## config.mk

```make
export PLATFORM = ihp-sg13g2
export DESIGN_NAME = ssp_param_flat
export DESIGN_NICKNAME = d
export VERILOG_FILES = /design/src/rtl/ssp_param_if.sv /design/src/rtl/ssp_param.sv /design/src/flat_wrapper.sv
export SDC_FILE = /design/constraint.sdc
export NUM_CORES = 1
export LEC_CHECK = 0
export BUFFER_PORTS_ARGS = -buffer_cell sg13g2_buf_1
export CAP_MARGIN = 10
export CELL_PAD_IN_SITES_DETAIL_PLACEMENT = 0
export CELL_PAD_IN_SITES_GLOBAL_PLACEMENT = 2
export CORE_MARGIN = 20
export CORE_UTILIZATION = 40
export DETAILED_ROUTE_END_ITERATION = 6
export GPL_ROUTABILITY_DRIVEN = 0
export GPL_TIMING_DRIVEN = 0
export PLACE_DENSITY_LB_ADDON = 0.1
export SYNTH_ARGS = -nofsm -noshare
export SYNTH_HDL_FRONTEND = slang
export SYNTH_SLANG_ARGS = --single-unit
```

## constraint.sdc

```tcl
create_clock -name PCLK -period 1.4 [get_ports PCLK]
set_clock_uncertainty 0.1 [all_clocks]
set_input_delay 0.07 -clock PCLK [delete_from_list [all_inputs] [get_ports PCLK]]
set_output_delay 0.07 -clock PCLK [all_outputs]
set_load 0.05 [all_outputs]
```

## src/rtl/ssp_param_if.sv

```systemverilog
// Peripheral-bus side of ssp_param: write pushes the TX FIFO, read pops the RX FIFO.
interface ssp_param_if #(
   parameter int DATA_W = 8
);
   logic              PSEL;
   logic              PWRITE;
   logic [DATA_W-1:0] PWDATA;
   logic [DATA_W-1:0] PRDATA;

   modport master (output PSEL, output PWRITE, output PWDATA, input PRDATA);
   modport slave  (input PSEL, input PWRITE, input PWDATA, output PRDATA);
endinterface

```

## src/rtl/ssp_param.sv

```systemverilog
// Parametrised TI-frame synchronous serial port: TX/RX FIFOs, serial clock divider,
// PCLK-synchronous receiver with optional internal loopback and sticky overrun.
module ssp_param #(
   parameter int DATA_W     = 8,
   parameter int FIFO_DEPTH = 4,
   parameter int CLK_DIV    = 8,
   parameter int LSB_FIRST  = 0
) (
   input  logic       PCLK,
   input  logic       CLEAR,
   ssp_param_if.slave bus,
   input  logic       LOOPBACK,
   input  logic       SSPCLKIN,
   input  logic       SSPFSSIN,
   input  logic       SSPRXD,
   output logic       SSPCLKOUT,
   output logic       SSPFSSOUT,
   output logic       SSPTXD,
   output logic       SSPOE_B,
   output logic       SSPTXINTR,
   output logic       SSPRXINTR,
   output logic       SSPRXOVR
);
   localparam int AW = (FIFO_DEPTH > 1) ? $clog2(FIFO_DEPTH) : 1;
   localparam int CW = AW + 1;
   localparam int DW = $clog2(CLK_DIV);
   localparam int BW = $clog2(DATA_W + 1);
   localparam logic [CW-1:0] FULL = CW'(FIFO_DEPTH);

   typedef enum logic [1:0] {TX_IDLE, TX_SYNC, TX_DATA} tx_state_t;

   logic [DW-1:0]     div_q;
   logic              sclk_q, rise_tick, fall_div;
   logic [DATA_W-1:0] tx_mem [FIFO_DEPTH];
   logic [AW-1:0]     tx_wr_q, tx_rd_q;
   logic [CW-1:0]     tx_cnt_q, tx_cnt_d;
   logic              tx_push, tx_pop, tx_empty, txintr_q;
   tx_state_t         tx_state_q, tx_state_d;
   logic [DATA_W-1:0] tx_sh_q, tx_sh_d, tx_shifted;
   logic [BW-1:0]     tx_bit_q, tx_bit_d;
   logic              tx_pend_q, tx_pend_d, tx_first;
   logic              fss_q, fss_d, txd_q, txd_d, oe_b_q, oe_b_d;
   logic [2:0]        rx_src, s1_q, s2_q;
   logic              clk3_q, fall_tick;
   logic              rx_armed_q, rx_wr_q;
   logic [BW-1:0]     rx_bit_q;
   logic [DATA_W-1:0] rx_sh_q, rx_shifted;
   logic [DATA_W-1:0] rx_mem [FIFO_DEPTH];
   logic [AW-1:0]     rx_wr_ptr_q, rx_rd_ptr_q;
   logic [CW-1:0]     rx_cnt_q, rx_cnt_d;
   logic              rx_push, rx_pop, ovr_set, rxintr_q, ovr_q;
   logic [DATA_W-1:0] prdata_q;

   assign rise_tick = (div_q == DW'(CLK_DIV / 2 - 1));
   assign fall_div  = (div_q == DW'(CLK_DIV - 1));

   always_ff @(posedge PCLK) begin
      if (CLEAR) begin
         div_q  <= '0;
         sclk_q <= 1'b0;
      end else begin
         div_q <= fall_div ? '0 : div_q + DW'(1);
         if (rise_tick)     sclk_q <= 1'b1;
         else if (fall_div) sclk_q <= 1'b0;
      end
   end

   generate
      if (LSB_FIRST != 0) begin : g_lsb
         assign tx_first   = tx_sh_q[0];
         assign tx_shifted = {1'b0, tx_sh_q[DATA_W-1:1]};
         assign rx_shifted = {s2_q[0], rx_sh_q[DATA_W-1:1]};
      end else begin : g_msb
         assign tx_first   = tx_sh_q[DATA_W-1];
         assign tx_shifted = {tx_sh_q[DATA_W-2:0], 1'b0};
         assign rx_shifted = {rx_sh_q[DATA_W-2:0], s2_q[0]};
      end
   endgenerate

   assign tx_empty = (tx_cnt_q == '0);
   assign tx_push  = bus.PSEL & bus.PWRITE & (tx_cnt_q != FULL);
   assign tx_cnt_d = tx_cnt_q + CW'(tx_push) - CW'(tx_pop);

   always_ff @(posedge PCLK) begin
      if (tx_push) tx_mem[tx_wr_q] <= bus.PWDATA;
   end

   always_ff @(posedge PCLK) begin
      if (CLEAR) begin
         tx_wr_q  <= '0;
         tx_rd_q  <= '0;
         tx_cnt_q <= '0;
         txintr_q <= 1'b0;
      end else begin
         if (tx_push) tx_wr_q <= tx_wr_q + AW'(1);
         if (tx_pop)  tx_rd_q <= tx_rd_q + AW'(1);
         tx_cnt_q <= tx_cnt_d;
         txintr_q <= (tx_cnt_d == FULL);
      end
   end

   // A pending word (popped alongside the previous LSB) makes the cnt=0 tick act as SYNC.
   always_comb begin
      tx_state_d = tx_state_q;
      tx_sh_d    = tx_sh_q;
      tx_bit_d   = tx_bit_q;
      tx_pend_d  = tx_pend_q;
      fss_d      = fss_q;
      txd_d      = txd_q;
      oe_b_d     = oe_b_q;
      tx_pop     = 1'b0;
      if (rise_tick) begin
         if (tx_state_q == TX_SYNC ||
             (tx_state_q == TX_DATA && tx_bit_q == '0 && tx_pend_q)) begin
            fss_d      = 1'b0;
            oe_b_d     = 1'b0;
            txd_d      = tx_first;
            tx_sh_d    = tx_shifted;
            tx_bit_d   = BW'(DATA_W - 1);
            tx_pend_d  = 1'b0;
            tx_state_d = TX_DATA;
         end else if (tx_state_q == TX_DATA && tx_bit_q != '0) begin
            txd_d    = tx_first;
            tx_sh_d  = tx_shifted;
            tx_bit_d = tx_bit_q - BW'(1);
            if (tx_bit_q == BW'(1) && !tx_empty) begin
               tx_pop    = 1'b1;
               tx_sh_d   = tx_mem[tx_rd_q];
               fss_d     = 1'b1;
               tx_pend_d = 1'b1;
            end
         end else begin
            oe_b_d = 1'b1;
            txd_d  = 1'b0;
            fss_d  = !tx_empty;
            if (!tx_empty) begin
               tx_pop     = 1'b1;
               tx_sh_d    = tx_mem[tx_rd_q];
               tx_state_d = TX_SYNC;
            end else begin
               tx_state_d = TX_IDLE;
            end
         end
      end
   end

   always_ff @(posedge PCLK) begin
      if (CLEAR) begin
         tx_state_q <= TX_IDLE;
         tx_sh_q    <= '0;
         tx_bit_q   <= '0;
         tx_pend_q  <= 1'b0;
         fss_q      <= 1'b0;
         txd_q      <= 1'b0;
         oe_b_q     <= 1'b1;
      end else begin
         tx_state_q <= tx_state_d;
         tx_sh_q    <= tx_sh_d;
         tx_bit_q   <= tx_bit_d;
         tx_pend_q  <= tx_pend_d;
         fss_q      <= fss_d;
         txd_q      <= txd_d;
         oe_b_q     <= oe_b_d;
      end
   end

   // Clock, frame sync and data share one synchroniser so they stay cycle-aligned.
   assign rx_src    = LOOPBACK ? {sclk_q, fss_q, txd_q} : {SSPCLKIN, SSPFSSIN, SSPRXD};
   assign fall_tick = clk3_q & ~s2_q[2];

   always_ff @(posedge PCLK) begin
      if (CLEAR) begin
         s1_q       <= '0;
         s2_q       <= '0;
         clk3_q     <= 1'b0;
         rx_armed_q <= 1'b0;
         rx_bit_q   <= '0;
         rx_sh_q    <= '0;
         rx_wr_q    <= 1'b0;
      end else begin
         s1_q    <= rx_src;
         s2_q    <= s1_q;
         clk3_q  <= s2_q[2];
         rx_wr_q <= 1'b0;
         if (fall_tick) begin
            if (s2_q[1]) begin
               // Back-to-back frames raise FSS during the last bit: finish that word first.
               if (rx_armed_q && rx_bit_q == BW'(1)) begin
                  rx_sh_q <= rx_shifted;
                  rx_wr_q <= 1'b1;
               end
               rx_armed_q <= 1'b1;
               rx_bit_q   <= BW'(DATA_W);
            end else if (rx_armed_q) begin
               rx_sh_q  <= rx_shifted;
               rx_bit_q <= rx_bit_q - BW'(1);
               if (rx_bit_q == BW'(1)) begin
                  rx_armed_q <= 1'b0;
                  rx_wr_q    <= 1'b1;
               end
            end
         end
      end
   end

   assign rx_push  = rx_wr_q & (rx_cnt_q != FULL);
   assign ovr_set  = rx_wr_q & (rx_cnt_q == FULL);
   assign rx_pop   = bus.PSEL & ~bus.PWRITE & (rx_cnt_q != '0);
   assign rx_cnt_d = rx_cnt_q + CW'(rx_push) - CW'(rx_pop);

   always_ff @(posedge PCLK) begin
      if (rx_push) rx_mem[rx_wr_ptr_q] <= rx_sh_q;
   end

   always_ff @(posedge PCLK) begin
      if (CLEAR) begin
         rx_wr_ptr_q <= '0;
         rx_rd_ptr_q <= '0;
         rx_cnt_q    <= '0;
         rxintr_q    <= 1'b0;
         ovr_q       <= 1'b0;
         prdata_q    <= '0;
      end else begin
         if (rx_push) rx_wr_ptr_q <= rx_wr_ptr_q + AW'(1);
         if (rx_pop) begin
            rx_rd_ptr_q <= rx_rd_ptr_q + AW'(1);
            prdata_q    <= rx_mem[rx_rd_ptr_q];
         end
         rx_cnt_q <= rx_cnt_d;
         rxintr_q <= (rx_cnt_d == FULL);
         if (ovr_set)     ovr_q <= 1'b1;
         else if (rx_pop) ovr_q <= 1'b0;
      end
   end

   assign bus.PRDATA = prdata_q;
   assign SSPCLKOUT  = sclk_q;
   assign SSPFSSOUT  = fss_q;
   assign SSPTXD     = txd_q;
   assign SSPOE_B    = oe_b_q;
   assign SSPTXINTR  = txintr_q;
   assign SSPRXINTR  = rxintr_q;
   assign SSPRXOVR   = ovr_q;
endmodule

```

## src/flat_wrapper.sv

```systemverilog
// flat-port wrapper written by rule: the top's interface ports become plain ports
module ssp_param_flat 
#(
   parameter int DATA_W     = 8,
   parameter int FIFO_DEPTH = 4,
   parameter int CLK_DIV    = 8,
   parameter int LSB_FIRST  = 0
)
  (PCLK, CLEAR, LOOPBACK, SSPCLKIN, SSPFSSIN, SSPRXD, SSPCLKOUT, SSPFSSOUT, SSPTXD, SSPOE_B, SSPTXINTR, SSPRXINTR, SSPRXOVR, bus_PSEL, bus_PWRITE, bus_PWDATA, bus_PRDATA);
  ssp_param_if #(.DATA_W(DATA_W)) bus_i ();
  input  logic PCLK;
  input  logic CLEAR;
  input  logic LOOPBACK;
  input  logic SSPCLKIN;
  input  logic SSPFSSIN;
  input  logic SSPRXD;
  output logic SSPCLKOUT;
  output logic SSPFSSOUT;
  output logic SSPTXD;
  output logic SSPOE_B;
  output logic SSPTXINTR;
  output logic SSPRXINTR;
  output logic SSPRXOVR;
  input wire logic [$bits(bus_i.PSEL)-1:0] bus_PSEL;
  input wire logic [$bits(bus_i.PWRITE)-1:0] bus_PWRITE;
  input wire logic [$bits(bus_i.PWDATA)-1:0] bus_PWDATA;
  output wire logic [$bits(bus_i.PRDATA)-1:0] bus_PRDATA;
  assign bus_i.PSEL = bus_PSEL;
  assign bus_i.PWRITE = bus_PWRITE;
  assign bus_i.PWDATA = bus_PWDATA;
  assign bus_PRDATA = bus_i.PRDATA;
  ssp_param #(.DATA_W(DATA_W), .FIFO_DEPTH(FIFO_DEPTH), .CLK_DIV(CLK_DIV), .LSB_FIRST(LSB_FIRST)) u_core (.PCLK(PCLK), .CLEAR(CLEAR), .bus(bus_i), .LOOPBACK(LOOPBACK), .SSPCLKIN(SSPCLKIN), .SSPFSSIN(SSPFSSIN), .SSPRXD(SSPRXD), .SSPCLKOUT(SSPCLKOUT), .SSPFSSOUT(SSPFSSOUT), .SSPTXD(SSPTXD), .SSPOE_B(SSPOE_B), .SSPTXINTR(SSPTXINTR), .SSPRXINTR(SSPRXINTR), .SSPRXOVR(SSPRXOVR));
endmodule
```

==> results.yml, run 1 <==
placed_design:
  io_buffers: 29
  dp_hpwl_mm: 13.60
  placedInstanceArea_sq_um: 12600
setup_path:
  timing.rr.start: "u_core.tx_bit_q[0]$_SDFFE_PP0P_"
  rr_worst_depth: 9
  crit_type: "flip-flop to flip-flop"
  worst_setup_path_start_kind: "flip-flop"
  endpoint_kind: "flip-flop"
  crit_arrival_ns: 1.48
  crit_required_ns: 1.54
  path_max_fanout: 8
  r2r-end: "u_core.tx_cnt_q[2]$_SDFF_PP0_"
  rrSetupSlack_ns: 0.06
sta:
  fin_crit_sh_pct: 95.76
  drv_fanout: 1
  hold_slack_ns: 0.1556
  period_needed_ns: 1.341
  slew_headroom_pct: 82.20
  fin_tns_setup_ns: 0
  max_freq_mhz: 745.9
  hold_viol: 0
  tightest_slew_ns: 0.4462
  setup_viol_count_final: 0
  drv_slew: 0
synthesis:
  syn_inst: 528
  avgSynthCellArea_sq_um: 21.35
  synth_warnings: 1
  synthMuxAreaShare_pct: 18.60
  yosys.area_share.simple_pct: 13.18
  syn-cell-area_sq_um: 11270
  seq_area_frac_synth_pct: 58.22
  ys_types: 32
  synth-seq-cells: 134
  ys.flop_type: "dfrbpq_1"
  synth_comb_area_leader: "multiplexers"
  synthXorXnorAreaFrac_pct: 1.159
  synth_compound_area_share_pct: 5.582
drt:
  ant_nets: 0
  vias: 4343
  firstDrtPassIters: 4
  drcViolationCount: 0
  drt_iter0_drc: 196
  routed_wirelength_mm: 19.73
  avgViaCountPerCell: 5.408
  drt-wirelength-per-cell_microns: 24.57
global_route:
  grtUsageTotal_pct: 6.362
  grt_overflow_total: 0
  antenna_found_initial: 0
  grt_start_max_net_pins: 17
  grt_pass1_wl_mm: 31.18
  first_global_vias: 4710
clock_network:
  cts_buffer_depth: 3
  clk_latency_ns: 0.37
  cts.sink_count: 134
  clk_pin_slew_ns: 0.03
  tritoncts: "done"
  cts-root-buf: "buf_8"
  cts_buffers: 49
  htree_levels: 5
final_layout:
  mostFrequentLayoutCells: "tiehi (134), dfrbpq_1 (132), mux2_1 (82)"
  fin_util_pct: 54.37
  nets: 815
  layout_commonest_cell: "tiehi"
  stdcell_area_sq_um: 14810
  drive_above_1_share_pct: 11.71
  diodes: 0
  syn2layout_area_growth_pct: 31.32
power:
  p_per_area_nw_per_um2: 727.1
  vdd_ir_drop_max_uv: 5608
  power_leakage_nw: 875.2
die:
  die-height_microns: 207.9
  dieArea_sq_um: 43220
  start_util_pct: 41.41
  tapCellCount: 0
  io_pins: 31
  num_rows: 43
  die_w_microns: 207.9
  fp.coreArea_sq_um: 27230
status:
  status: "finished, violations left"
  violations: "max-fanout violations"
min_path:
  hold_path_depth: 1
  holdPathEnd: "u_core.s2_q[2]$_SDFF_PP0_"
  hp-class: "flip-flop to flip-flop"
  hp-start: "u_core.s1_q[2]$_SDFF_PP0_"
run:
  maxCapViolCount: 0
-- where the power goes --
part / internal (mW) / switching (mW)
clock: 3.39 / 1.39
sequential: 5.47 / 0.0774
combinational: 0.247 / 0.190
-- worst max-delay path by stage --
| stage | slack [ns] | cells after the start | endpoint | startpoint |
|---|---|---|---|---|
| after floorplan | 0.09 | 7 | u_core.tx_cnt_q[1]$_SDFF_PP0_ | u_core.tx_bit_q[1]$_SDFFE_PP0P_ |
| after global routing | -0.007 | 9 | u_core.SSPTXINTR$_SDFF_PP0_ | u_core.tx_bit_q[0]$_SDFFE_PP0P_ |
| after global placement | -0.07 | 8 | u_core.tx_sh_q[7]$_SDFFE_PP0P_ | u_core.tx_cnt_q[0]$_SDFF_PP0_ |
| final | 0.06 | 9 | u_core.tx_cnt_q[2]$_SDFF_PP0_ | u_core.tx_bit_q[0]$_SDFFE_PP0P_ |
| after detailed placement | -0.27 | 9 | u_core.tx_sh_q[7]$_SDFFE_PP0P_ | u_core.tx_bit_q[0]$_SDFFE_PP0P_ |
| after CTS | 0.002 | 9 | u_core.tx_sh_q[7]$_SDFFE_PP0P_ | u_core.tx_bit_q[1]$_SDFFE_PP0P_ |
-- kinds of logic (layout without fill, tap and decap cells) --
group | Yosys count | after routing
XOR/XNOR | 9 | 9
buffers and inverters | 45 | 187
flip-flops | 134 | 134
AND/OR/NAND/NOR | 177 | 177
other | 1 | 134
AO/OA/AOI/OAI | 64 | 64
multiplexers | 98 | 98
-- worst max-delay path, stage by stage, from the launching register on --
cell and delay [ns]:
dfrbpq_1 0.19, buf_1 0.09, buf_2 0.12, a21o_1 0.15, a21oi_2 0.11, buf_8 0.11, buf_1 0.08, a21oi_2 0.07
or2_1 0.12, o21ai_1 0.09
-- per-layer routing --
metal,vias up,wire [microns],GRT usage (%)
Metal1,2383,-,-
Metal2,1910,10880,15.71
Metal3,50,8575,10.31
Metal4,0,267,0
Metal5,-,0,0
-- synth_stat cells, types with 4 or more instances --
library cell,number,area (sq um)
o21ai_1,17,154.2
inv_1,6,32.66
a21oi_1,32,290.3
xor2_1,5,72.58
buf_1,32,232.2
nand3_1,9,81.65
nor2_1,47,341.1
dfrbpq_1,134,6564
mux2_1,82,1488
a22oi_1,7,75.94
nor2b_1,18,163.3
mux4_1,16,609.6
or2_1,9,81.65
xnor2_1,4,58.06
nand2_1,44,319.3
a21o_1,4,50.80
and2_1,4,36.29
nor4_1,6,65.32
nor3_1,18,163.3
nand2b_1,12,108.9
-- per-stage QoR --
| step | power, mW | std cells | setup slack, ns |
|---|---|---|---|
| 2_1_floorplan | 5.850 | 661 | 0.08843 |
| 3_3_place_gp | 5.938 | 690 | -0.07027 |
| 3_5_place_dp | 5.968 | 710 | -0.2695 |
| 4_1_cts | 10.82 | 791 | 0.001537 |
| 5_1_grt | 11.09 | 803 | -0.006581 |
| 6_report | 10.76 | 803 | 0.05934 |
-- timing repair --
action,CTS,global route
setup buffers,3,15
hold endpoints to repair,41,0
setup endpoints to repair,51,82
hold buffers,24,0
pin swaps,3,5
gates resized for setup,17,26
-- flip-flops by register name, summed over array words and instances, names as in the netlist, 2 cells and up, named ones only --
register and flops:
u_core.tx_bit_q 4, u_core.div_q 3, u_core.rx_cnt_q 3, u_core.tx_mem 32, u_core.tx_state_q 2, u_core.tx_sh_q 8, u_core.tx_wr_q 2, u_core.rx_bit_q 4
u_core.rx_wr_ptr_q 2, u_core.bus.PRDATA 8, u_core.tx_rd_q 2, u_core.rx_mem 32, u_core.rx_sh_q 8, u_core.tx_cnt_q 3, u_core.s2_q 3, u_core.s1_q 3
u_core.rx_rd_ptr_q 2
-- layout make-up --
class	instances	area, sq um
tie cells	134	972.5
repair buffers	91	972.5
fillers	1454	12420
clock buffers	49	1504
plain buffers	35	313.9
flip-flops and latches	134	6568
multi-input cells	348	4409
clock inverters	6	32.66
inverters	6	32.66
Power figures use the tool's default switching activity.
==> run 2: changes to the inputs <==
--- a/config.mk
+++ b/config.mk
@@ -10,9 +10,8 @@
 export CELL_PAD_IN_SITES_DETAIL_PLACEMENT = 0
 export CELL_PAD_IN_SITES_GLOBAL_PLACEMENT = 2
 export CORE_MARGIN = 20
-export CORE_UTILIZATION = 40
+export CORE_UTILIZATION = 45
 export DETAILED_ROUTE_END_ITERATION = 6
-export GPL_ROUTABILITY_DRIVEN = 0
 export GPL_TIMING_DRIVEN = 0
 export PLACE_DENSITY_LB_ADDON = 0.1
 export SYNTH_ARGS = -nofsm -noshare
==> constraint.sdc (replaced) <==
create_clock -name PCLK -period 1.55 [get_ports PCLK]
set_clock_uncertainty 0.1 [all_clocks]
set_input_delay 0.0775 -clock PCLK [delete_from_list [all_inputs] [get_ports PCLK]]
set_output_delay 0.0775 -clock PCLK [all_outputs]
set_load 0.05 [all_outputs]
==> run 2 against run 1 <==
  * The flow still finishes with violations (max-fanout violations)
  * Worst hold slack worse by 0.015 ns
  * Setup slack better by 0.051 ns
  * Combinational power is 12% lower
  * Via count is 0.97% lower
  * Die area is 9.0% lower
  * Largest power group unchanged
==> results.yml, run 2 (synthesized netlist as in run 1, its figures left out) <==
sta:
  fin_tns_setup_ns: 0
  drv_slew: 0
  tightest_slew_ns: 0.4407
  max_freq_mhz: 694.4
  setup_viol_count_final: 0
  rsz0062_at_grt: "false"
  drv_fanout: 1
  slew_headroom_pct: 82.42
  period_needed_ns: 1.440
  fin_crit_sh_pct: 92.91
  hold_viol: 0
drt:
  vias: 4301
  drt-wirelength-per-cell_microns: 23.87
  ant_nets: 0
  routed_wirelength_mm: 18.84
  drcViolationCount: 0
  dr_wl_metal3_mm: 8.180
  firstDrtPassIters: 4
  wl_metal4_microns: 202
  avgViaCountPerCell: 5.451
  drt_iter0_drc: 224
  metal2_length_mm: 10.45
setup_path:
  rr_worst_depth: 9
  crit_type: "flip-flop to flip-flop"
  r2r-end: "u_core.tx_sh_q[7]$_SDFFE_PP0P_"
  crit_cells: 9
  cpPeakStageDelay_ns: 0.18
  path_cells: "buf_8 > or3_1 > a21o_1 > a21oi_2 > buf_4 > buf_4 > mux2_1 > nor2_1 > nor3_1"
  crit_arrival_ns: 1.58
  crit_required_ns: 1.69
  timing.rr.start: "u_core.tx_bit_q[1]$_SDFFE_PP0P_"
  critPathTopFamily: "buffers and inverters"
  crit_buf_inv: 3
  worst_setup_path_start_kind: "flip-flop"
  rrSetupSlack_ns: 0.11
  cpMostUsedCell: "buf_4"
  path_max_fanout: 8
  cpMaxStageDelayCell: "dfrbpq_1"
  endpoint_kind: "flip-flop"
die:
  die-height_microns: 198.3
  tapCellCount: 0
  start_util_pct: 46.07
  dieArea_sq_um: 39320
  num_rows: 41
  fp.coreArea_sq_um: 24470
  die_w_microns: 198.3
  io_pins: 31
final_layout:
  stdcell_area_sq_um: 14550
  drive_above_1_share_pct: 8.872
  diodes: 0
  mostFrequentLayoutCells: "dfrbpq_1 (134), tiehi (134), mux2_1 (82)"
  syn2layout_area_growth_pct: 29.03
  top_regs: "u_core.rx_mem: 32 flops, u_core.tx_mem: 32 flops"
  nets: 801
power:
  finalPower_mw: 9.706
  seq_power_share_pct: 51.5
  p_clk_share_pct: 44.5
  p_int_mw: 8.216
  p_switching_mw: 1.489
  pwr-share-comb_pct: 4.0
  power_leakage_nw: 717.0
  netSwitchingFraction_pct: 15.34
  vdd_ir_drop_max_uv: 5591
  p_per_area_nw_per_um2: 667.2
global_route:
  antenna_found_initial: 0
  grtUsageTotal_pct: 6.650
  first_global_vias: 4539
  grt_pass1_wl_mm: 29.71
  grt_overflow_total: 0
  grt_start_max_net_pins: 17
placed_design:
  placedInstanceArea_sq_um: 12600
  gp_congestion: 0.4830
  dp_hpwl_mm: 13.15
  io_buffers: 29
min_path:
  holdPathEnd: "u_core.tx_sh_q[1]$_SDFFE_PP0P_"
  hp-class: "input pin to flip-flop"
  hold_path_depth: 4
  hp-start: "CLEAR"
clock_network:
  htree_levels: 5
  clk_pin_slew_ns: 0.03
  cts-root-buf: "buf_8"
  tritoncts: "done"
  cts_buffer_depth: 3
  clk_latency_ns: 0.37
  cts_buffers: 49
  cts.sink_count: 134
status:
  status: "finished, violations left"
  violations: "max-fanout violations"
run:
  maxCapViolCount: 0
[run 2: changes by cell type in the layout (fill, tap and decap cells not counted), sizes merged]
cell	change
buf	-13
dlygate4sd3	-1
[run 2: final cells by class]
| class | count | area (sq um) |
|---|---|---|
| buffer | 38 | 321.1 |
| clock inverter | 6 | 32.66 |
| clock buffer | 49 | 1504 |
| inverter | 6 | 32.66 |
| timing repair buffer | 74 | 760.2 |
| multi-input combinational | 348 | 4360 |
| tie | 134 | 972.5 |
| sequential | 134 | 6565 |
| fill | 1237 | 9927 |
[run 2: power groups by stage]
stage / sequential [mW] / clock [mW] / combinational (mW)
finish: 5.00 / 4.32 / 0.384
global route: 5.01 / 4.53 / 0.425
CTS: 5.00 / 4.38 / 0.383
detailed placement: 5.04 / 0 / 0.345
global placement: 5.03 / 0 / 0.332
floorplan: 5.02 / 0 / 0.267
[run 2: worst max path at each step]
| stage | slack (ns) | to | start |
|---|---|---|---|
| final | 0.11 | u_core.tx_sh_q[7]$_SDFFE_PP0P_ | u_core.tx_bit_q[1]$_SDFFE_PP0P_ |
| after global routing | 0.003 | u_core.rx_mem[1][2]$_DFFE_PP_ | u_core.rx_cnt_q[0]$_SDFF_PP0_ |
| after CTS | 0.02 | u_core.rx_mem[1][5]$_DFFE_PP_ | u_core.rx_cnt_q[0]$_SDFF_PP0_ |
| after detailed placement | -0.09 | u_core.tx_sh_q[7]$_SDFFE_PP0P_ | u_core.tx_bit_q[0]$_SDFFE_PP0P_ |
| after global placement | 0.08 | u_core.tx_cnt_q[1]$_SDFF_PP0_ | u_core.tx_cnt_q[0]$_SDFF_PP0_ |
| after floorplan | 0.24 | u_core.tx_cnt_q[1]$_SDFF_PP0_ | u_core.tx_bit_q[1]$_SDFFE_PP0P_ |
[run 2: layer usage]
layer | vias to the layer above | GRT usage, % | part of all wire, %
Metal2 | 1914 | 16.84 | 55
Metal3 | 36 | 10.49 | 43
Metal5 | - | 0 | 0.016
Metal4 | 2 | 0 | 1.1
Metal1 | 2349 | - | -
[run 2: tightest hold or removal path: stages]
cell    delay (ns)
buf_1         0.09
buf_1         0.11
buf_1         0.20
nor3_1        0.09
[run 2: what timing repair did]
item | in CTS | in global routing
gates resized for setup | 3 | 6
hold buffers | 23 | 0
endpoints found under the setup margin | 7 | 37
setup buffers | 0 | 2
pin swaps | 0 | 1
endpoints found under the hold margin | 39 | 0
cloned | 0 | 0
[run 2: through the flow]
stage / instances / hold slack [ns] / utilization (%) / setup slack [ns]
2_1_floorplan: 661 / 0.08733 / - / 0.2384
3_3_place_gp: 690 / 0.1476 / 50.87 / 0.07731
3_5_place_dp: 710 / 0.1489 / 51.46 / -0.08836
4_1_cts: 788 / 0.1252 / 59.34 / 0.02354
5_1_grt: 789 / 0.1544 / 59.44 / 0.002568
6_report: 789 / 0.1401 / 59.44 / 0.1099
